This run uses the ASAP7 PDK with modified .lib files. The gates' delay, capacitance and power values were changed, so the results differ from those of the original ASAP7. The other PDK files (.lef, .gds, wire RC) are unchanged.

<file path="config.mk">
export PLATFORM = asap7
export DESIGN_NAME = cpu_req_sequencer
export DESIGN_NICKNAME = d
export VERILOG_FILES = /design/src/rtl/cache_pkg.sv /design/src/rtl/req_fifo.sv /design/src/rtl/cpu_req_sequencer.sv
export SDC_FILE = /design/constraint.sdc
export NUM_CORES = 1
export LEC_CHECK = 0
export BC_NLDM_LIB_FILES = /design/modified/asap7sc7p5t_AO_RVT_FF_nldm_211120.lib /design/modified/asap7sc7p5t_INVBUF_RVT_FF_nldm_220122.lib /design/modified/asap7sc7p5t_OA_RVT_FF_nldm_211120.lib /design/modified/asap7sc7p5t_SIMPLE_RVT_FF_nldm_211120.lib /design/modified/asap7sc7p5t_SEQ_RVT_FF_nldm_220123.lib
export BUFFER_PORTS_ARGS = -buffer_cell BUFx2_ASAP7_75t_R
export CELL_PAD_IN_SITES_DETAIL_PLACEMENT = 0
export CELL_PAD_IN_SITES_GLOBAL_PLACEMENT = 2
export CORE_ASPECT_RATIO = 1.2
export CORE_MARGIN = 1
export CORE_UTILIZATION = 34
export CORNER = BC
export DETAILED_ROUTE_END_ITERATION = 16
export PLACE_DENSITY_LB_ADDON = 0.1
export SLEW_MARGIN = 20
export SYNTH_ARGS = -nofsm -noshare
export SYNTH_HDL_FRONTEND = slang
export SYNTH_HIERARCHICAL = 1
export SYNTH_MINIMUM_KEEP_SIZE = 0
export SYNTH_SLANG_ARGS = --single-unit
</file>
<file path="constraint.sdc">
# times in ps, capacitances in fF
create_clock -name clk -period 140 [get_ports clk]
set_input_delay 14 -clock clk [delete_from_list [all_inputs] [get_ports clk]]
set_output_delay 14 -clock clk [all_outputs]
set_load 5 [all_outputs]
</file>
<file path="src/rtl/cache_pkg.sv">
`default_nettype none
// +----------------------------------------------------------------------+
// | Module      : cache_pkg                                              |
// | Description : Shared widths, request record and sequencer states for |
// |               the CPU-side cache request path.                       |
// | Revision    : 1.0                                                    |
// +----------------------------------------------------------------------+
package cache_pkg;

    localparam int c_ADDR_WIDTH = 11;
    localparam int c_DATA_WIDTH = 8;

    typedef struct packed {
        logic                    write;
        logic [c_ADDR_WIDTH-1:0] addr;
        logic [c_DATA_WIDTH-1:0] wdata;
    } cpu_req_t;

    typedef enum logic [0:0] {
        IDLE   = 1'b0,
        ACCESS = 1'b1
    } seq_state_t;

endpackage
`default_nettype wire

</file>
<file path="src/rtl/req_fifo.sv">
`default_nettype none
// +----------------------------------------------------------------------+
// | Module      : req_fifo                                               |
// | Description : Synchronous FIFO of cpu_req_t with wrap-bit pointers.  |
// | Revision    : 1.0                                                    |
// +----------------------------------------------------------------------+
module req_fifo
    import cache_pkg::*;
#(
    parameter int DEPTH = 4
) (
    input  logic     clk,
    input  logic     rst_n,
    input  logic     i_push,
    input  cpu_req_t i_push_data,
    input  logic     i_pop,
    output cpu_req_t o_pop_data,
    output logic     o_full,
    output logic     o_empty
);

    localparam int c_PTR_W = $clog2(DEPTH);

    logic [c_PTR_W:0] r_wr_ptr;
    logic [c_PTR_W:0] r_rd_ptr;
    cpu_req_t         r_mem [DEPTH];
    logic             w_do_push;
    logic             w_do_pop;

    // Same index with differing wrap bits means every slot is occupied.
    assign o_full    = (r_wr_ptr[c_PTR_W] != r_rd_ptr[c_PTR_W]) &&
                       (r_wr_ptr[c_PTR_W-1:0] == r_rd_ptr[c_PTR_W-1:0]);
    assign o_empty   = (r_wr_ptr == r_rd_ptr);
    assign w_do_push = i_push && !o_full;
    assign w_do_pop  = i_pop && !o_empty;
    assign o_pop_data = r_mem[r_rd_ptr[c_PTR_W-1:0]];

    always_ff @(posedge clk) begin
        if (!rst_n) begin
            r_wr_ptr <= '0;
            r_rd_ptr <= '0;
        end else begin
            if (w_do_push) r_wr_ptr <= r_wr_ptr + (c_PTR_W+1)'(1);
            if (w_do_pop)  r_rd_ptr <= r_rd_ptr + (c_PTR_W+1)'(1);
        end
    end

    always_ff @(posedge clk) begin
        if (w_do_push) r_mem[r_wr_ptr[c_PTR_W-1:0]] <= i_push_data;
    end

endmodule
`default_nettype wire

</file>
<file path="src/rtl/cpu_req_sequencer.sv">
`default_nettype none
// +----------------------------------------------------------------------+
// | Module      : cpu_req_sequencer                                      |
// | Description : Queues CPU requests and issues them one at a time to   |
// |               L1 over the strobe / cpu_ready handshake.              |
// | Revision    : 1.0                                                    |
// +----------------------------------------------------------------------+
module cpu_req_sequencer
    import cache_pkg::*;
#(
    parameter int ADDR_WIDTH = c_ADDR_WIDTH,
    parameter int DATA_WIDTH = c_DATA_WIDTH,
    parameter int DEPTH      = 4,
    parameter int LAT_WIDTH  = 8,
    parameter int TIMEOUT    = 200
) (
    input  logic                  clk,
    input  logic                  rst_n,
    input  logic                  req_valid,
    output logic                  req_ready,
    input  logic                  req_write,
    input  logic [ADDR_WIDTH-1:0] req_addr,
    input  logic [DATA_WIDTH-1:0] req_wdata,
    output logic                  rsp_valid,
    output logic                  rsp_write,
    output logic [ADDR_WIDTH-1:0] rsp_addr,
    output logic [DATA_WIDTH-1:0] rsp_rdata,
    output logic                  rsp_timeout,
    output logic [LAT_WIDTH-1:0]  rsp_latency,
    output logic [ADDR_WIDTH-1:0] cpu_addr,
    output logic [DATA_WIDTH-1:0] cpu_data_in,
    output logic                  cpu_read,
    output logic                  cpu_write,
    input  logic [DATA_WIDTH-1:0] cpu_data_out,
    input  logic                  cpu_ready,
    output logic                  busy,
    output logic [15:0]           req_count
);

    seq_state_t           r_state;
    logic [LAT_WIDTH-1:0] r_lat;
    logic                 r_write;
    cpu_req_t             w_push_req;
    cpu_req_t             w_head;
    logic                 w_full;
    logic                 w_empty;
    logic                 w_pop;

    // The struct widths come from the package defaults; the top widths must match them.
    assign w_push_req = '{write: req_write, addr: req_addr, wdata: req_wdata};
    assign req_ready  = !w_full;
    assign w_pop      = (r_state == IDLE) && !w_empty;
    assign busy       = !w_empty || (r_state == ACCESS);

    req_fifo #(
        .DEPTH (DEPTH)
    ) u_req_fifo (
        .clk         (clk),
        .rst_n       (rst_n),
        .i_push      (req_valid),
        .i_push_data (w_push_req),
        .i_pop       (w_pop),
        .o_pop_data  (w_head),
        .o_full      (w_full),
        .o_empty     (w_empty)
    );

    always_ff @(posedge clk) begin
        if (!rst_n) begin
            r_state     <= IDLE;
            r_lat       <= '0;
            r_write     <= 1'b0;
            cpu_addr    <= '0;
            cpu_data_in <= '0;
            cpu_read    <= 1'b0;
            cpu_write   <= 1'b0;
            rsp_valid   <= 1'b0;
            rsp_write   <= 1'b0;
            rsp_addr    <= '0;
            rsp_rdata   <= '0;
            rsp_timeout <= 1'b0;
            rsp_latency <= '0;
            req_count   <= '0;
        end else begin
            rsp_valid <= 1'b0;
            case (r_state)
                IDLE: begin
                    if (!w_empty) begin
                        cpu_addr    <= w_head.addr;
                        cpu_data_in <= w_head.wdata;
                        cpu_read    <= !w_head.write;
                        cpu_write   <= w_head.write;
                        r_write     <= w_head.write;
                        r_lat       <= LAT_WIDTH'(1);
                        r_state     <= ACCESS;
                    end
                end
                ACCESS: begin
                    if (cpu_ready) begin
                        rsp_valid   <= 1'b1;
                        rsp_write   <= r_write;
                        rsp_addr    <= cpu_addr;
                        rsp_rdata   <= r_write ? '0 : cpu_data_out;
                        rsp_timeout <= 1'b0;
                        rsp_latency <= r_lat;
                        cpu_read    <= 1'b0;
                        cpu_write   <= 1'b0;
                        req_count   <= req_count + 16'd1;
                        r_state     <= IDLE;
                    end else if (r_lat == LAT_WIDTH'(TIMEOUT)) begin
                        rsp_valid   <= 1'b1;
                        rsp_write   <= r_write;
                        rsp_addr    <= cpu_addr;
                        rsp_rdata   <= '0;
                        rsp_timeout <= 1'b1;
                        rsp_latency <= r_lat;
                        cpu_read    <= 1'b0;
                        cpu_write   <= 1'b0;
                        req_count   <= req_count + 16'd1;
                        r_state     <= IDLE;
                    end else begin
                        r_lat <= r_lat + LAT_WIDTH'(1);
                    end
                end
                default: r_state <= IDLE;
            endcase
        end
    end

endmodule
`default_nettype wire

</file>
<file path="asap7_excerpts/config.mk">
# Excerpt of asap7/config.mk
# The design's config.mk overrides what is set with ?=.
export DONT_USE_CELLS          = *x1p*_ASAP7* *xp*_ASAP7*
export DONT_USE_CELLS          += SDF* ICG*
export IO_PLACER_H             ?= M4
export IO_PLACER_V             ?= M5
export PLACE_DENSITY ?= 0.60
export MIN_ROUTING_LAYER       ?= M2
export MIN_CLK_ROUTING_LAYER   ?= M4
export MAX_ROUTING_LAYER       ?= M7
</file>
<file path="asap7_excerpts/tech.lef">
# Excerpt of asap7/lef/asap7_tech_1x_201209.lef
LAYER M1
  TYPE ROUTING ;
  DIRECTION VERTICAL ;
  PITCH 0.036 ;
  WIDTH 0.018 ;
END M1
LAYER M2
  TYPE ROUTING ;
  DIRECTION HORIZONTAL ;
  WIDTH 0.018 ;
  PITCH 0.045 0.036 ;
END M2
LAYER M3
  TYPE ROUTING ;
  DIRECTION VERTICAL ;
  PITCH 0.036 ;
  WIDTH 0.018 ;
END M3
LAYER M4
  TYPE ROUTING ;
  DIRECTION HORIZONTAL ;
  PITCH 0.048 ;
  WIDTH 0.024 ;
END M4
LAYER M5
  TYPE ROUTING ;
  DIRECTION VERTICAL ;
  PITCH 0.048 ;
  WIDTH 0.024 ;
END M5
LAYER M6
  TYPE ROUTING ;
  DIRECTION HORIZONTAL ;
  PITCH 0.064 ;
  WIDTH 0.032 ;
END M6
LAYER M7
  TYPE ROUTING ;
  DIRECTION VERTICAL ;
  PITCH 0.064 ;
  WIDTH 0.032 ;
  TYPE ROUTING ;
  DIRECTION VERTICAL ;
END M7
# Excerpt of asap7/lef/asap7sc7p5t_28_R_1x_220121a.lef
SITE asap7sc7p5t
  CLASS CORE ;
  SIZE 0.054 BY 0.270 ;
END asap7sc7p5t
</file>
<file path="asap7_excerpts/setRC.tcl">
# Excerpt of asap7/setRC.tcl
# Resistance in kohm and capacitance in fF, per um of wire. Final timing uses extracted values instead.
set_layer_rc -layer M2 -resistance 4.62311E-02 -capacitance 1.84542E-01
set_layer_rc -layer M3 -resistance 3.63251E-02 -capacitance 1.53955E-01
set_layer_rc -layer M4 -resistance 2.03083E-02 -capacitance 1.89434E-01
set_layer_rc -layer M5 -resistance 1.93005E-02 -capacitance 1.71593E-01
set_layer_rc -layer M6 -resistance 1.18619E-02 -capacitance 1.76146E-01
set_layer_rc -layer M7 -resistance 1.25311E-02 -capacitance 1.47030E-01
set_wire_rc -signal -resistance 3.23151E-02 -capacitance 1.73323E-01
set_wire_rc -clock -resistance 5.13971E-02 -capacitance 1.44549E-01
</file>
<file path="asap7_excerpts/modified/cells.lib">
/* Modified .lib (not the original ASAP7 values) */
/* Excerpt of the modified library that the flow read. It holds, for a selection of cell families,
   the type with the most total area after synthesis of the first run. It also covers part of the
   worst setup path after synthesis of the first run. Delay tables are given for some arcs of that
   path, cut to the rows and columns near its slews and loads. Of an arc's conditions, only those
   that set its delay on the path are kept. Further tables are examples, with their first few index
   points only. All files have the units and conditions of the first. Everything else is left out.
   */
/* /design/modified/asap7sc7p5t_AO_RVT_FF_nldm_211120.lib (modified) */
library (asap7sc7p5t_AO_RVT_FF_nldm_211120) {
  delay_model : table_lookup;
  capacitive_load_unit (1,ff);
  leakage_power_unit : "1pW";
  time_unit : "1ps";
  voltage_unit : "1V";
  nom_voltage : 0.77;
  lu_table_template (delay_template_7x7_x1) {
    variable_1 : input_net_transition;
    variable_2 : total_output_net_capacitance;
  }
  cell (AO21x2_ASAP7_75t_R) {
    area : 0.10206;
    leakage_power () {
      value : 88.443;
    }
    pin (Y) {
      direction : output;
      function : "(A1 * A2) + (B)";
    }
    pin (A1) {
      direction : input;
      capacitance : 0.669206;
      rise_capacitance : 0.669206;
      fall_capacitance : 0.66194;
    }
    pin (A2) {
      direction : input;
      capacitance : 0.686403;
      rise_capacitance : 0.686321;
      fall_capacitance : 0.686403;
    }
    pin (B) {
      direction : input;
      capacitance : 0.686676;
      rise_capacitance : 0.678905;
      fall_capacitance : 0.686676;
    }
  }
  cell (AO31x2_ASAP7_75t_R) {
    area : 0.23328;
    pin (Y) {
      direction : output;
      function : "(A1 * A2 * A3) + (B)";
      timing () {
        related_pin : "B";
        timing_sense : positive_unate;
        timing_type : combinational;
        when : "(A1 * A2 * !A3)";
        cell_rise (delay_template_7x7_x1) {
          index_1 ("5, 10, 20");
          index_2 ("1.44, 2.88, 5.76");
          values ( \
            "11.2404, 13.1093, 16.162", \
            "12.1694, 13.9738, 17.0189", \
            "14.0643, 15.9061, 18.9532" \
          );
        }
      }
    }
    pin (A1) {
      direction : input;
      capacitance : 1.33554;
      rise_capacitance : 1.31786;
      fall_capacitance : 1.33554;
    }
    pin (A2) {
      direction : input;
      capacitance : 1.25028;
      rise_capacitance : 1.25028;
      fall_capacitance : 1.24851;
    }
    pin (A3) {
      direction : input;
      capacitance : 1.23941;
      rise_capacitance : 1.23941;
      fall_capacitance : 1.23771;
    }
    pin (B) {
      direction : input;
      capacitance : 1.07565;
      rise_capacitance : 1.07565;
      fall_capacitance : 1.07491;
    }
  }
}
/* /design/modified/asap7sc7p5t_INVBUF_RVT_FF_nldm_220122.lib (modified) */
library (asap7sc7p5t_INVBUF_RVT_FF_nldm_211120) {
  lu_table_template (delay_template_7x7_x1) {
    variable_1 : input_net_transition;
    variable_2 : total_output_net_capacitance;
  }
  cell (BUFx2_ASAP7_75t_R) {
    area : 0.0729;
    leakage_power () {
      value : 77.411;
    }
    pin (Y) {
      direction : output;
      function : "A";
      timing () {
        related_pin : "A";
        timing_sense : positive_unate;
        timing_type : combinational;
        cell_rise (delay_template_7x7_x1) {
          index_1 ("5, 10, 20");
          index_2 ("2.88, 5.76, 11.52");
          values ( \
            "11.9652, 15.2051, 21.3355", \
            "13.1787, 16.4205, 22.5498", \
            "15.3262, 18.5598, 24.6882" \
          );
        }
      }
    }
    pin (A) {
      direction : input;
      capacitance : 0.530879;
      rise_capacitance : 0.530879;
      fall_capacitance : 0.53057;
    }
  }
  cell (INVx1_ASAP7_75t_R) {
    area : 0.04374;
    leakage_power () {
      value : 31.9639;
    }
    pin (Y) {
      direction : output;
      function : "!A";
      timing () {
        related_pin : "A";
        timing_sense : negative_unate;
        timing_type : combinational;
        cell_fall (delay_template_7x7_x1) {
          index_1 ("10, 20");
          index_2 ("0.72, 1.44, 2.88");
          values ( \
            "3.84178, 5.15886, 7.39031", \
            "4.83691, 6.60413, 9.33329" \
          );
        }
      }
    }
    pin (A) {
      direction : input;
      capacitance : 0.642693;
      rise_capacitance : 0.642657;
      fall_capacitance : 0.642693;
    }
  }
}
/* /design/modified/asap7sc7p5t_OA_RVT_FF_nldm_211120.lib (modified) */
library (asap7sc7p5t_OA_RVT_FF_nldm_211120) {
  lu_table_template (delay_template_7x7_x1) {
    variable_1 : input_net_transition;
    variable_2 : total_output_net_capacitance;
  }
  power_lut_template (power_template_7x7_x1) {
    variable_1 : input_transition_time;
    variable_2 : total_output_net_capacitance;
  }
  cell (OA211x2_ASAP7_75t_R) {
    area : 0.11664;
    leakage_power () {
      value : 173.595;
    }
    pin (Y) {
      direction : output;
      function : "(A1 * B * C) + (A2 * B * C)";
      timing () {
        related_pin : "A1";
        timing_sense : positive_unate;
        timing_type : combinational;
        cell_rise (delay_template_7x7_x1) {
          index_1 ("5, 10");
          index_2 ("1.44, 2.88");
          values ( \
            "12.5834, 14.4583", \
            "13.5062, 15.3189" \
          );
        }
      }
      internal_power () {
        related_pin : "C";
        when : "(!A1 * A2 * B)";
        rise_power (power_template_7x7_x1) {
          index_1 ("5, 10, 20");
          index_2 ("1.44, 2.88, 5.76");
          values ( \
            "0.314432, 0.322652, 0.335304", \
            "0.311516, 0.319458, 0.332219", \
            "0.307897, 0.314607, 0.31852" \
          );
        }
      }
    }
    pin (A1) {
      direction : input;
      capacitance : 0.676458;
      rise_capacitance : 0.670799;
      fall_capacitance : 0.676458;
    }
    pin (A2) {
      direction : input;
      capacitance : 0.713024;
      rise_capacitance : 0.712584;
      fall_capacitance : 0.713024;
    }
    pin (B) {
      direction : input;
      capacitance : 0.546271;
      rise_capacitance : 0.546271;
      fall_capacitance : 0.537864;
    }
    pin (C) {
      direction : input;
      capacitance : 0.559076;
      rise_capacitance : 0.559076;
      fall_capacitance : 0.548928;
    }
  }
}
/* /design/modified/asap7sc7p5t_SIMPLE_RVT_FF_nldm_211120.lib (modified) */
library (asap7sc7p5t_SIMPLE_RVT_FF_nldm_250407) {
  lu_table_template (delay_template_7x7) {
    variable_1 : input_net_transition;
    variable_2 : total_output_net_capacitance;
  }
  power_lut_template (power_template_7x7) {
    variable_1 : input_transition_time;
    variable_2 : total_output_net_capacitance;
  }
  cell (AND2x2_ASAP7_75t_R) {
    area : 0.08748;
    pin (Y) {
      direction : output;
      function : "(A * B)";
      timing () {
        related_pin : "B";
        timing_sense : positive_unate;
        timing_type : combinational;
        cell_rise (delay_template_7x7) {
          index_1 ("5, 10, 20");
          index_2 ("1.44, 2.88, 5.76");
          values ( \
            "8.73156, 10.2384, 12.8293", \
            "9.60444, 11.1047, 13.7036", \
            "11.2044, 12.7039, 15.3151" \
          );
        }
      }
    }
    pin (A) {
      direction : input;
      capacitance : 0.63339;
      rise_capacitance : 0.63339;
      fall_capacitance : 0.620744;
    }
    pin (B) {
      direction : input;
      capacitance : 0.646252;
      rise_capacitance : 0.645276;
      fall_capacitance : 0.646252;
    }
  }
  cell (AND4x1_ASAP7_75t_R) {
    area : 0.10206;
    cell_leakage_power : 60.2405;
    leakage_power () {
      value : 60.2405;
    }
    pin (Y) {
      direction : output;
      function : "(A * B * C * D)";
    }
    pin (A) {
      direction : input;
      capacitance : 0.736501;
      rise_capacitance : 0.735155;
      fall_capacitance : 0.736501;
    }
    pin (B) {
      direction : input;
      capacitance : 0.687522;
      rise_capacitance : 0.687522;
      fall_capacitance : 0.675714;
    }
    pin (C) {
      direction : input;
      capacitance : 0.685564;
      rise_capacitance : 0.685564;
      fall_capacitance : 0.672708;
    }
    pin (D) {
      direction : input;
      capacitance : 0.705663;
      rise_capacitance : 0.705663;
      fall_capacitance : 0.69199;
    }
  }
  cell (NAND2x1_ASAP7_75t_R) {
    area : 0.08748;
    cell_leakage_power : 81.0553;
    leakage_power () {
      value : 81.0553;
    }
    pin (Y) {
      direction : output;
      function : "(!A) + (!B)";
      timing () {
        related_pin : "B";
        timing_sense : negative_unate;
        timing_type : combinational;
        cell_rise (delay_template_7x7) {
          index_1 ("5, 10, 20");
          index_2 ("2.88, 5.76, 11.52");
          values ( \
            "7.73464, 12.5764, 22.1382", \
            "8.75083, 13.6266, 23.2189", \
            "10.8768, 15.7616, 25.3887" \
          );
        }
      }
      internal_power () {
        related_pin : "B";
        rise_power (power_template_7x7) {
          index_1 ("5, 10");
          index_2 ("0.72, 1.44");
          values ( \
            "0.300431, 0.328468", \
            "0.274011, 0.298336" \
          );
        }
      }
    }
    pin (A) {
      direction : input;
      capacitance : 0.992662;
      rise_capacitance : 0.992662;
      fall_capacitance : 0.961685;
    }
    pin (B) {
      direction : input;
      capacitance : 0.994106;
      rise_capacitance : 0.992625;
      fall_capacitance : 0.994106;
    }
  }
  cell (NOR2x1_ASAP7_75t_R) {
    area : 0.08748;
    cell_leakage_power : 51.3776;
    leakage_power () {
      value : 51.3776;
    }
    pin (Y) {
      direction : output;
      function : "(!A * !B)";
      timing () {
        related_pin : "A";
        timing_sense : negative_unate;
        timing_type : combinational;
        cell_rise (delay_template_7x7) {
          index_1 ("5, 10, 20");
          index_2 ("0.72, 1.44, 2.88");
          values ( \
            "4.32459, 5.52863, 7.88357", \
            "5.10138, 6.34385, 8.71057", \
            "6.10214, 7.5835, 10.2133" \
          );
        }
      }
    }
    pin (A) {
      direction : input;
      capacitance : 0.926024;
      rise_capacitance : 0.894838;
      fall_capacitance : 0.926024;
    }
    pin (B) {
      direction : input;
      capacitance : 0.938561;
      rise_capacitance : 0.938561;
      fall_capacitance : 0.936895;
    }
  }
  cell (OR3x1_ASAP7_75t_R) {
    area : 0.08748;
    cell_leakage_power : 112.85;
    leakage_power () {
      value : 112.85;
    }
    pin (Y) {
      direction : output;
      function : "(A) + (B) + (C)";
      timing () {
        related_pin : "A";
        timing_sense : positive_unate;
        timing_type : combinational;
        cell_rise (delay_template_7x7) {
          index_1 ("5, 10");
          index_2 ("0.72, 1.44");
          values ( \
            "5.5919, 6.75702", \
            "6.37963, 7.54622" \
          );
        }
      }
    }
    pin (A) {
      direction : input;
      capacitance : 0.725601;
      rise_capacitance : 0.725601;
      fall_capacitance : 0.724238;
    }
    pin (B) {
      direction : input;
      capacitance : 0.680638;
      rise_capacitance : 0.667621;
      fall_capacitance : 0.680638;
    }
    pin (C) {
      direction : input;
      capacitance : 0.717357;
      rise_capacitance : 0.702811;
      fall_capacitance : 0.717357;
    }
  }
  cell (XNOR2x1_ASAP7_75t_R) {
    area : 0.17496;
    cell_leakage_power : 116.498;
    leakage_power () {
      value : 116.498;
    }
    pin (Y) {
      direction : output;
      function : "(A * B) + (!A * !B)";
    }
    pin (A) {
      direction : input;
      capacitance : 2.0679;
      rise_capacitance : 2.01299;
      fall_capacitance : 2.0679;
    }
    pin (B) {
      direction : input;
      capacitance : 2.09007;
      rise_capacitance : 2.07249;
      fall_capacitance : 2.09007;
    }
  }
  cell (XOR2x2_ASAP7_75t_R) {
    area : 0.16038;
    pin (Y) {
      direction : output;
      function : "(A * !B) + (!A * B)";
      timing () {
        related_pin : "B";
        timing_sense : non_unate;
        timing_type : combinational;
        cell_rise (delay_template_7x7) {
          index_1 ("10, 20");
          index_2 ("1.44, 2.88");
          values ( \
            "15.997, 17.6512", \
            "17.8619, 19.5147" \
          );
        }
      }
    }
    pin (A) {
      direction : input;
      capacitance : 1.22487;
      rise_capacitance : 1.13002;
      fall_capacitance : 1.22487;
    }
    pin (B) {
      direction : input;
      capacitance : 1.33054;
      rise_capacitance : 1.33054;
      fall_capacitance : 1.3225;
    }
  }
}
/* /design/modified/asap7sc7p5t_SEQ_RVT_FF_nldm_220123.lib (modified) */
library (asap7sc7p5t_SEQ_RVT_FF_nldm_220123) {
  lu_table_template (delay_template_7x7) {
    variable_1 : input_net_transition;
    variable_2 : total_output_net_capacitance;
  }
  power_lut_template (passive_power_template_7x1) {
    variable_1 : input_transition_time;
  }
  cell (DFFHQNx1_ASAP7_75t_R) {
    area : 0.2916;
    leakage_power () {
      value : 141.656;
    }
    pin (QN) {
      direction : output;
      function : "IQN";
      timing () {
        related_pin : "CLK";
        timing_sense : non_unate;
        timing_type : rising_edge;
        cell_rise (delay_template_7x7) {
          index_1 ("5, 10");
          index_2 ("0.72, 1.44");
          values ( \
            "21.6031, 23.7352", \
            "22.6098, 24.7164" \
          );
        }
      }
    }
    pin (CLK) {
      direction : input;
      capacitance : 0.647292;
      rise_capacitance : 0.641637;
      fall_capacitance : 0.647292;
      internal_power () {
        when : "(!D * !QN)";
        fall_power (passive_power_template_7x1) {
          index_1 ("5, 10, 20");
          values ( \
            "1.11681, 1.10779, 1.09977" \
          );
        }
      }
    }
    pin (D) {
      direction : input;
      capacitance : 0.770474;
      rise_capacitance : 0.770474;
      fall_capacitance : 0.767877;
    }
    ff (IQN,IQNN) {
      clocked_on : "CLK";
      next_state : "!D";
    }
  }
}
</file>
# results with the modified .lib
==> Yosys cells after proc, flatten, opt, wreduce, memory -nomap -nowiden <==
Memories as Yosys holds them, arrays and structs flattened. A register that Yosys moved wholly into a read port is not among the register bits.
Cells that the tools add are included.
{ "op_classes": {"n_mux": 33, "n_reduce_logical": 14, "addsub": 4, "n_bitwise": 2, "n_eq_ne": 8} }
{ "op_table": {"columns": ["cell", "count"], "rows": [
  ["$mux W8", 8],
  ["$mux W16", 2],
  ["$mux W11", 2],
  ["$add A16 B1 Y16 const B", 1],
  ["$pmux W8 S2", 1],
  ["$mux W1", 15],
  ["$add A8 B1 Y8 const B", 1],
  ["$eq A8 B8 Y1 const B", 1],
  ["$reduce_and A2 Y1", 4],
  ["$add A3 B1 Y3 const B", 2],
  ["$ne A2 B2 Y1 const B", 3],
  ["$pmux W1 S2", 3],
  ["$logic_and A1 B1 Y1", 4],
  ["$mux W2", 2],
  ["$eq A3 B3 Y1", 1],
  ["$logic_not A1 Y1", 3],
  ["$ne A3 B2 Y1 const B", 1],
  ["$reduce_and A3 Y1", 1],
  ["$eq A2 B2 Y1", 1],
  ["$not A1 Y1", 2],
  ["$reduce_bool A2 Y1", 1],
  ["$logic_or A1 B1 Y1", 1],
  ["$ne A1 B1 Y1", 1]
]} }
{ "word_totals": {"mem_bits_rw": 80, "inputBits": 32, "reg_bits": 83, "output_inout_bits": 69, "elab_cells": 78, "memories": 1} }
{ "mem_list": {"columns": ["memory", "words", "width", "rd", "rd_ports_with_merged_regs", "wr", "line", "rtl"], "rows": [
  ["u_req_fifo.r_mem", 4, 20, 1, 1, 1, "req_fifo.sv:26", "cpu_req_t r_mem [DEPTH];"]
]} }

==> Depth between registers and ports, before layout <==
Gate-level depths: netlist of the first run.
{ "depth": {"ltp_word": 6, "mapped_depth": 11, "mapped_depth_nobuf": 9} }

==> Hierarchy <==
Netlist of the first run, hierarchy kept.
{ "modules_own_cells": {"columns": ["module", "n_inst", "seq_area_each_um2", "area_per_inst_um2", "cells_per_inst"], "rows": [
  ["req_fifo", 1, 25.661, 62.869, 493],
  ["cpu_req_sequencer", 1, 22.453, 50.738, 398]
]} }

==> Least setup slack after synthesis of the first run <==
No wires, ideal clock.
{ "synth_timing": {"path_kind": "register to register", "start": "reg u_req_fifo.r_wr_ptr[1]", "end": "reg (tool-made name)", "arrival_time_ps": 150.9, "stages_incl_launch_ff": 12, "setup_time_ps": 9.5, "path_slack_ps": -20.4, "period_less_slack_ps": 160.4, "required_ps": 130.5, "path_buffers": 2, "path_cell_list": "DFFHQNx1 > BUFx4f > XNOR2x1 > AND3x1 > INVx1 > NAND2x1 > BUFx2 > INVx1 > INVx1 > AO31x2 > XOR2x2 > AND2x2"} }
{ "synth_lines": {"columns": ["element", "line", "rtl"], "rows": [
  ["from (decl)", "req_fifo.sv:24", "logic [c_PTR_W:0] r_wr_ptr;"],
  ["from (signal assigned)", "req_fifo.sv:43", "if (w_do_push) r_wr_ptr <= r_wr_ptr + (c_PTR_W+1)'(1);"]
]} }

==> Worst setup path in the final report of the first run <==
{ "layout_timing": {"start": "reg u_req_fifo.r_wr_ptr[2]", "end": "out req_ready"} }
{ "layout_between": {"elab_chain_len": 3} }
{ "layout_rtl": {"columns": ["element", "line", "rtl"], "rows": [
  ["$ne A1 B1 Y1", "req_fifo.sv:31", "assign o_full = (r_wr_ptr[c_PTR_W] != r_rd_ptr[c_PTR_W]) &&"],
  ["$logic_and A1 B1 Y1", "req_fifo.sv:31", null],
  ["named net w_full", "cpu_req_sequencer.sv:45", "logic w_full;"],
  ["$logic_not A1 Y1", "cpu_req_sequencer.sv:51", "assign req_ready = !w_full;"],
  ["to (decl)", "cpu_req_sequencer.sv:20", "output logic req_ready,"]
]} }
The timed path passes the listed nets, and every way through them passes these cells.

==> Use of the excerpt's cells after synthesis of the first run <==
{ "synth_cells_by_type": {"columns": ["cell", "count", "total_area_um2"], "rows": [
  ["DFFHQNx1", 165, 48.114],
  ["OA211x2", 66, 7.698],
  ["NAND2x1", 84, 7.348],
  ["AND4x1", 63, 6.430],
  ["INVx1", 147, 6.430],
  ["AO21x2", 57, 5.817],
  ["BUFx2", 43, 3.135],
  ["AND2x2", 16, 1.400],
  ["OR3x1", 15, 1.312],
  ["NOR2x1", 14, 1.225],
  ["AO31x2", 3, 0.700],
  ["XNOR2x1", 4, 0.700],
  ["XOR2x2", 2, 0.321],
  ["types not in the excerpt (28)", 212, 22.978],
  ["all cells", 891, 113.607]
]} }

==> Slew, load and delay along the worst setup path after synthesis of the first run <==
No wires, ideal clock.
{ "synth_launch": {"path_kind": "register to register", "launch_clock_arrival_ps": 0.0} }
{ "synth_arcs": {"columns": ["cell", "arc", "edge_in_out", "in_slew_ps", "output_load_fF", "cell_delay_ps"], "rows": [
  ["DFFHQNx1", "CLK -> QN", "rise -> rise", 0.0, 1.00, 21.4],
  ["BUFx4f", "A -> Y", "rise -> rise", 9.3, 8.56, 14.2],
  ["XNOR2x1", "A -> Y", "rise -> rise", 12.6, 5.16, 14.9],
  ["AND3x1", "C -> Y", "rise -> rise", 22.3, 2.16, 14.4],
  ["INVx1", "A -> Y", "rise -> fall", 10.5, 2.06, 6.2],
  ["NAND2x1", "B -> Y", "fall -> rise", 8.1, 4.08, 10.4],
  ["BUFx2", "A -> Y", "rise -> rise", 18.8, 7.40, 20.1],
  ["INVx1", "A -> Y", "rise -> fall", 19.7, 0.64, 4.6],
  ["INVx1", "A -> Y", "fall -> rise", 5.3, 1.08, 4.0],
  ["AO31x2", "B -> Y", "rise -> rise", 5.4, 5.56, 16.0],
  ["XOR2x2", "B -> Y", "rise -> rise", 14.0, 1.29, 16.6],
  ["AND2x2", "B -> Y", "rise -> rise", 5.4, 0.77, 8.1]
]} }
{ "synth_path_end": {"arrival_time_ps": 150.9, "required_ps": 130.5, "path_slack_ps": -20.4} }

# results with the modified .lib
==> results.toml, run 1 <==
[synthesis]
synth.distinct_cells = 41
yosys.area.top_type = "DFFHQNx1"
synth_compound_area_frac = 0.243
yosysWarnings = 33
synth_fa_ha_area_frac = 0
ys_ff_latch = 165
synth_nets = 923
syn_area_um2 = 114
synthTopCellsByArea = "DFFHQNx1 42%, OA211x2 6.8%, NAND2x1 6.5%, AND4x1 5.7%, INVx1 5.7%"
netlist_instances = 891
synth_comb_area_leader = "compound AO/OA/AOI/OAI gates"
synth_top_area_share = 0.424
synthSimpleGateAreaFrac = 0.198
syn_area_per_cell_um2 = 0.128
synth-seq-area-share = 0.424
synthXorXnorAreaFrac = 0.0163

[floorplan]
rows = 73
die_h_um = 22.0
ios = 101
die_x_um = 18.7
initial_core_util = 0.347
core_area_um2 = 328
fp.dieArea_um2 = 412

[worst_setup_path]
path_cells = "BUFx3 -> XOR2x2 -> AND3x1 -> INVx1 -> BUFx6f"
cp.required_ps = 126
cp_top_family = "flip-flops"
path_buf_inv = 3
worst-path-max-fanout = 2
critPathKind = "reg -> out"
end_kind = "primary output"
start_kind = "flip-flop"
arrival_ps = 129
slowest_stage = "DFFHQNx1"
cpPeakStageDelay_ps = 28

[drt]
detail_route.wl_per_cell_um = 2.04
routed_wirelength_mm = 2.57
drc = 0
antenna_left = 0
wl_m3_mm = 1.31
wl_m4_um = 148
wl_m2_mm = 1.05
drtIter0Drc = 138
dr.pass1.iters = 4
vias_per_cell = 6.64
vias = 8340

[power]
leakage_nw = 89.1
power.density_mw_per_mm2 = 65600
peakVddDrop_uv = 18600

[placed_design]
post_dp_cell_area_um2 = 124
dpl.hpwl_mm = 1.84
dp_cells = 1116
post-place-ws_ps = 10.5
gp_congestion = 0.529
portBuffers = 100

[finish]
area_growth_pct = 21.7
final_cells = 1256
diodes = 0
layout-drive-gt1-share = 0.468
design_area_um2 = 138
layout_common_cells = "193 x BUFx2, 164 x DFFHQNx1, 145 x INVx1"
fin_nets = 1129
final_common_cell = "BUFx2"
num-fill-cells = 1718

[sta]
setup_violations = 1
rsz0062_at_grt = "yes"
post-route-period-util = 1.02
relSlewSlack = 0.838
slew_violations = 0
hold_violations = 0
skew_ps = 4.28
period_needed_ps = 143
tns_ps = -3.44
timing.final.ws_setup_ps = -3.44
tightest_slew_ps = 51.7
max_freq_mhz = 6970
fin_hold_ws_ps = 3.79

[clock_tree]
numCtsBuffers = 17
tritoncts = "built"
h-tree-depth = 4
cts_root_buf = "BUFx4"
clock_path_buffers = 2
clk_pin_slew_ps = 13
clock-sinks = 165
insertion_delay_ps = 48

[global_routing]
grt_max_degree = 40
grt_pass1_wl_mm = 4.05
overflow = 0
grt_pass1_vias = 7988
track_usage = 0.0769

[run_status]
violations = "negative setup slack"
status = "finished with violations"

[min_path]
min_path_type = "in -> reg"

[run]
max_cap_violations = 0
cells by family (layout without fill, tap and decap cells):
kind of cell / count (synthesis) / in the layout
xor gates and xnor gates: 11 / 11
AOI/OAI and AO/OA: 257 / 257
buffers and inverters: 223 / 442
and+or+nand+nor: 235 / 235
DFF: 165 / 165
flip-flops by register name (all words and copies together) (netlist names), 3 cells and up, named ones only:
register	flops
u_req_fifo/r_mem	80
req_count	16
cpu_addr	11
rsp_addr	11
cpu_data_in	8
r_lat	8
rsp_latency	8
rsp_rdata	8
u_req_fifo/r_rd_ptr	3
u_req_fifo/r_wr_ptr	3
worst register-to-register path, stage by stage (launching register included):
cell	delay (ps)
DFFHQNx1	28
BUFx3	12
BUFx6f	13
XOR2x1	12
OA31x2	19
BUFx6f	15
AND4x1	18
AO21x2	8
synth_stat cells:
| library cell | n |
|---|---|
| OR3x2 | 1 |
| AND4x2 | 4 |
| DFFHQNx1 | 165 |
| OR3x1 | 15 |
| OR2x2 | 2 |
| XNOR2x2 | 3 |
| AO31x2 | 3 |
| OA211x2 | 66 |
| AO21x1 | 56 |
| NAND3x1 | 1 |
| OA31x2 | 2 |
| OR2x4 | 1 |
| BUFx4f | 2 |
| AOI211x1 | 4 |
| NOR2x1 | 14 |
| AO32x1 | 9 |
| XOR2x2 | 2 |
| AND4x1 | 63 |
| INVx1 | 147 |
| OAI21x1 | 5 |
| AND2x2 | 16 |
| NAND2x1 | 84 |
| BUFx2 | 43 |
| INVx2 | 1 |
| XOR2x1 | 2 |
| BUFx3 | 11 |
| OA21x2 | 51 |
| OR4x2 | 5 |
| OR3x4 | 3 |
| OR5x1 | 2 |
| AO221x1 | 1 |
| AO22x1 | 1 |
| BUFx6f | 19 |
| AO21x2 | 57 |
| AOI21x1 | 2 |
| AND5x1 | 5 |
| OR4x1 | 3 |
| AND5x2 | 1 |
| AND3x1 | 14 |
| AND3x2 | 1 |
| XNOR2x1 | 4 |
metrics by stage:
| stage | util | power, mW |
|---|---|---|
| 2_1_floorplan | - | 6.80 |
| 6_report | 0.422 | 9.08 |
| 5_1_grt | 0.422 | 9.32 |
| 3_5_place_dp | 0.379 | 7.30 |
| 3_3_place_gp | 0.379 | 7.28 |
| 4_1_cts | 0.420 | 9.09 |
path summary, 6_finish.rpt:
| check | start | cells past startpoint | slack, ps | endpoint |
|---|---|---|---|---|
| max | u_req_fifo/r_wr_ptr[2] | 5 | -3 | req_ready |
| max reg2reg | u_req_fifo/r_wr_ptr[0] | 7 | 7 | u_req_fifo/r_mem[1][2] |
| min reg2reg | u_req_fifo/r_mem[2][18] | 1 | 23 | u_req_fifo/r_mem[2][18] |
| min | req_addr[9] | 5 | 4 | u_req_fifo/r_mem[2][17] |
power by group:
part,switching [mW],internal [mW]
clock network,0.833,0.869
logic,1.48,1.73
registers,0.212,3.95
total,2.52,6.55
repair_timing:
| item | 4_1_cts | 5_1_grt |
|---|---|---|
| gates cloned | 0 | 0 |
| gates resized for setup | 8 | 2 |
| endpoints found under the hold margin | 109 | 1 |
| pin swaps | 1 | 5 |
| hold buffers | 94 | 1 |
| setup buffers | 6 | 7 |
| endpoints found under the setup margin | 2 | 11 |
final cells by class:
cell class,instances,area [µm²],share of cell area
Tap cell,146,4.26,0.0308
Sequential cell,165,48.1,0.348
Timing Repair Buffer,262,21.7,0.157
Multi-Input combinational cell,503,52.1,0.377
Clock buffer,17,3.37,0.0244
Inverter,148,6.53,0.0472
Clock inverter,15,2.13,0.0154
layer usage:
layer / part of all wire / GRT usage / up-vias
M4: 0.058 / 0.0191 / 67
M7: 0 / 0 / -
M1: - / - / 3429
M2: 0.41 / 0.173 / 4493
M3: 0.51 / 0.163 / 351
M6: 0 / 0 / 0
M5: 0.022 / 0.0176 / 0
Note: power is estimated with default switching activity, not from simulation.
==> run 2: changes to the inputs <==
CTS_BUF_LIST = BUFx16f_ASAP7_75t_R   (was not set)
clock period = 130 ps   (was 140 ps; I/O delays follow)
# results with the modified .lib
==> run 2 against run 1 <==
The run still ends with negative setup slack unresolved. Total power increased by 15%. Clock power increased by 50%. Hold slack got worse by 1.2 ps. Via count decreased by 1.4%. Die area unchanged. Routed wire length unchanged. Combinational power increased by 4%. Register-to-register slack got worse by 3 ps. Worst setup slack improved by 1.2 ps. Sequential power increased by 8.2%. Largest power group unchanged.
==> results.toml, run 2 (synthesized netlist as in run 1, its figures left out) <==
[run]
max_cap_violations = 0

[sta]
setup_violations = 1
hold_violations = 0
period_needed_ps = 132
skew_ps = 5.00
max_freq_mhz = 7560
relSlewSlack = 0.848
post-route-period-util = 1.02
fin_hold_ws_ps = 2.63
timing.final.ws_setup_ps = -2.28
slew_violations = 0
rsz0062_at_grt = "yes"
tightest_slew_ps = 48.5

[finish]
num-fill-cells = 1669
fin_nets = 1094
multi_input_comb_area_um2 = 52.2
final_common_cell = "DFFHQNx1"
seq_area_um2 = 48.1
layout-drive-gt1-share = 0.451
area_growth_pct = 22.3
largest_reg_flops = 80
diodes = 0
layout_common_cells = "164 x DFFHQNx1, 155 x BUFx2, 144 x INVx1"
final_cells = 1221
design_area_um2 = 139

[worst_setup_path]
reg2reg_slack_ps = 4
rr_startpoint = "u_req_fifo/r_wr_ptr[2]"
worstSetupStartpoint = "u_req_fifo/r_wr_ptr[2]"
cpPeakStageDelay_ps = 28
cp.depth = 5
slowest_stage = "DFFHQNx1"
start_kind = "flip-flop"
path_buf_inv = 3
r2r-end = "u_req_fifo/r_mem[1][3]"
path_cells = "BUFx3 -> XOR2x2 -> AND3x1 -> INVx1 -> BUFx6f"
cp_top_family = "flip-flops"
cp.required_ps = 117
end_kind = "primary output"
arrival_ps = 119
crit_end = "req_ready"
critPathKind = "reg -> out"
worst-path-max-fanout = 2
r2r_cells = 7

[drt]
routed_wirelength_mm = 2.57
antenna_left = 0
detail_route.wl_per_cell_um = 2.10
dr.pass1.iters = 3
drc = 0
drtIter0Drc = 111
vias = 8223
vias_per_cell = 6.73

[floorplan]
ios = 101
die_x_um = 18.7
fp.dieArea_um2 = 412
die_h_um = 22.0
rows = 73
core_area_um2 = 328
initial_core_util = 0.347

[min_path]
min_path_type = "in -> reg"

[placed_design]
dpl.hpwl_mm = 1.84
gp_congestion = 0.538
post-place-ws_ps = 3.44
post_dp_cell_area_um2 = 126
dp_cells = 1128
portBuffers = 100

[clock_tree]
clock-sinks = 165
cts_root_buf = "BUFx16f"
h-tree-depth = 4
clock_path_buffers = 2
insertion_delay_ps = 39
tritoncts = "built"
numCtsBuffers = 17
clk_pin_slew_ps = 12

[global_routing]
overflow = 0
grt_pass1_vias = 7932
track_usage = 0.0766
grt_max_degree = 26
grt_pass1_wl_mm = 4.03

[power]
swShare = 0.273
leakage_nw = 90.8
power.share.clock = 0.245
power_frac_comb = 0.322
power.net_switching_mw = 2.84
peakVddDrop_uv = 22100
power.density_mw_per_mm2 = 74900
seqPwrFrac = 0.433
p_int_mw = 7.57

[run_status]
status = "finished with violations"
violations = "negative setup slack"
## run 2: cell count changes in the layout (fill, tap and decap cells not counted), sizes merged
| cell | before | now |
|---|---|---|
| BUF | 279 | 243 |
| CKINVDC | 4 | 7 |
| INV | 159 | 156 |
| OR3 | 19 | 20 |
## run 2: metrics by stage
step / total power [mW] / utilization / TNS [ps]
detailed placement: 7.89 / 0.383 / 0
floorplan: 7.33 / - / -65.0
global placement: 7.87 / 0.383 / 0
global route: 10.7 / 0.424 / -11.8
finish: 10.4 / 0.424 / -2.28
CTS: 10.5 / 0.423 / -5.23
## run 2: timing repair
item | 4_1_cts | 5_1_grt
pin swaps | 1 | 1
resized for setup | 5 | 5
cloned | 0 | 1
setup buffers | 3 | 0
setup endpoints to repair | 2 | 27
hold endpoints to repair | 87 | 0
hold buffers | 57 | 0
## run 2: worst min path at each step
| stage | cells past startpoint | from | endpoint | slack, ps |
|---|---|---|---|---|
| 2_1_floorplan | 1 | cpu_data_out[0] | rsp_rdata[0] | 17 |
| 3_3_place_gp | 1 | u_req_fifo/r_mem[2][18] | u_req_fifo/r_mem[2][18] | 24 |
| 3_5_place_dp | 1 | u_req_fifo/r_mem[2][18] | u_req_fifo/r_mem[2][18] | 24 |
| 4_1_cts | 4 | req_addr[3] | u_req_fifo/r_mem[2][11] | 0.9 |
| 5_1_grt | 4 | req_wdata[5] | u_req_fifo/r_mem[2][5] | 0.9 |
| 6_report | 4 | req_wdata[6] | u_req_fifo/r_mem[3][6] | 3 |
## run 2: area by class of cell
cell class,count,share of cell area
Multi-Input combinational cell,504,0.376
Inverter,148,0.0470
Clock inverter,15,0.0214
Timing Repair Buffer,226,0.140
Tap cell,146,0.0307
Clock buffer,17,0.0393
Sequential cell,165,0.347
## run 2: tightest hold or removal path, cell delays in order
cell and delay [ps]:
BUFx2 8, BUFx2 11, AND4x1 7, AO21x2 9
## run 2: power groups by stage
stage,Combinational [mW],Clock (mW),Sequential (mW)
after global placement,3.29,0,4.59
after floorplan,2.78,0,4.54
after detailed placement,3.30,0,4.59
final,3.35,2.55,4.50
after global routing,3.50,2.64,4.52
after CTS,3.37,2.58,4.51
## run 2: routing by layer
layer,track usage,vias up,wire (µm)
M1,-,3359,-
M2,0.174,4487,1070
M3,0.159,305,1280
M4,0.0183,72,145
M5,0.0206,0,70
M6,0,0,0
M7,0,-,0
==> run 3: changes to the inputs <==
BUFFER_PORTS_ARGS = not set   (was -buffer_cell BUFx2_ASAP7_75t_R)
DONT_BUFFER_PORTS = 1   (was not set)
# results with the modified .lib
==> run 3 against run 2 <==
The flow still finishes with violations (negative setup slack). Via count fell by 1.8%. Flip-flop and latch count did not move. Cell count fell by 4.2%. Die area did not move. Critical path depth did not move. Largest power group unchanged. Worst setup slack got worse by 1.8 ps. Routed wire length rose by 4.6%. Design area fell by 3.7%. Utilization fell by 1.6 points. Clock power fell by 2%. Global-route usage rose by 0.37 points.
==> results.toml, run 3 (synthesized netlist as in run 1, its figures left out) <==
[placed_design]
gp_congestion = 0.515
post-place-ws_ps = 4.19
dpl.hpwl_mm = 1.80
portBuffers = 0

[drt]
vias_per_cell = 6.90
antenna_left = 0
detail_route.wl_per_cell_um = 2.30
routed_wirelength_mm = 2.69
dr.pass1.iters = 4
vias = 8075
drtIter0Drc = 115
drc = 0

[sta]
max_freq_mhz = 7460
rsz0062_at_grt = "yes"
relSlewSlack = 0.682
tightest_slew_ps = 102
hold_violations = 0
slew_violations = 0
skew_ps = 5.91
post-route-period-util = 1.03
period_needed_ps = 134
setup_violations = 4
timing.final.ws_setup_ps = -4.06
tns_ps = -9.41

[clock_tree]
clk_pin_slew_ps = 11
cts_root_buf = "BUFx16f"
clock-sinks = 165
numCtsBuffers = 17
clock_path_buffers = 2
insertion_delay_ps = 39
tritoncts = "built"
h-tree-depth = 4

[worst_setup_path]
path_cells = "XNOR2x1 -> AND3x2 -> BUFx6f -> NAND2x2 -> BUFx6f"
start_kind = "flip-flop"
cpPeakStageDelay_ps = 29
critPathKind = "reg -> out"
path_buf_inv = 2
end_kind = "primary output"
worst-path-max-fanout = 2
slowest_stage = "DFFHQNx1"
cp_top_family = "flip-flops"
arrival_ps = 121
cp.required_ps = 117
path_common_cell = "BUFx6f"

[run_status]
status = "finished with violations"
violations = "negative setup slack"

[finish]
layout_common_cells = "165 x DFFHQNx1, 144 x INVx1, 105 x BUFx2"
num-fill-cells = 1643
layout-drive-gt1-share = 0.426
largest_reg_flops = 80
fin_util = 0.408
fin_nets = 1043
diodes = 0
final_common_cell = "DFFHQNx1"
area_growth_pct = 17.7

[global_routing]
overflow = 0
track_usage = 0.0804
grt_pass1_vias = 7592
grt_pass1_wl_mm = 4.12
grt_max_degree = 46

[floorplan]
initial_core_util = 0.347
core_area_um2 = 328
die_h_um = 22.0
rows = 73
ios = 101
die_x_um = 18.7
fp.dieArea_um2 = 412

[power]
peakVddDrop_uv = 29900
power.density_mw_per_mm2 = 76400
p_total_mw = 10.2
leakage_nw = 87.1

[min_path]
min_path_type = "in -> reg"

[run]
max_cap_violations = 0
run 3: changes by cell type in the layout (fill, tap and decap cells not counted), moves of 2 or more:
cell	delta
BUFx6f	-7
INVx4	+2
CKINVDCx6p67	-2
BUFx3	+6
BUFx2	-50
run 3: layout make-up:
cell class                 instances  area [µm²]  area share
clock buffer                      17        5.45      0.0408
inverter                         148        6.55      0.0489
multi-input combinational        503        52.1       0.390
tap                              146        4.26      0.0318
clock inverter                    15        1.92      0.0144
timing repair buffer             176        15.4       0.115
sequential                       165        48.1       0.360
run 3: path summary, 6_finish.rpt:
path / startpoint / endpoint / slack (ps) / cells after the start
max: u_req_fifo/r_wr_ptr[2] / busy / -4 / 5
max reg2reg: u_req_fifo/r_wr_ptr[2] / r_lat[4] / -4 / 8
min reg2reg: u_req_fifo/r_mem[1][18] / u_req_fifo/r_mem[1][18] / 24 / 1
min: rst_n / cpu_addr[6] / 2 / 2
run 3: repair_timing:
| item | CTS | global route |
|---|---|---|
| hold buffers | 105 | 0 |
| endpoints found under the setup margin | 5 | 17 |
| setup buffers | 4 | 9 |
| resized for setup | 8 | 2 |
| hold endpoints to repair | 112 | 0 |
| pin swaps | 2 | 1 |
run 3: per-layer routing:
| layer | global-route usage | routed length (µm) | up-vias | share of wire |
|---|---|---|---|---|
| M1 | - | - | 3254 | - |
| M2 | 0.185 | 1140 | 4414 | 0.42 |
| M3 | 0.161 | 1310 | 332 | 0.49 |
| M4 | 0.0217 | 149 | 75 | 0.055 |
| M5 | 0.0241 | 86 | 0 | 0.032 |
| M6 | 0 | 0 | 0 | 0 |
| M7 | 0 | 0 | - | 0 |
run 3: worst reg2reg max path, delay by kind of cell, from the launching register on:
family                 cells  stage delay (ps)
AND/OR/NAND/NOR            4               43
flip-flops                 1               29
buffers and inverters      2               21
AO/OA/AOI/OAI              1               21
XOR/XNOR                   1               12
run 3: where the power goes:
| group | internal [mW] | leakage (nW) | total (mW) | switching [mW] |
|---|---|---|---|---|
| Sequential | 4.27 | 24.7 | 4.51 | 0.243 |
| Combinational | 1.68 | 56.6 | 3.22 | 1.54 |
| Clock | 1.50 | 5.87 | 2.49 | 0.987 |
run 3: through the flow:
stage	hold slack, ps	cells	cell area (µm²)
after CTS	0.300	1161	133
after global routing	0.684	1170	134
after floorplan	16.6	891	114
final	2.07	1170	134
after global placement	16.8	1020	117
after detailed placement	16.8	1020	117
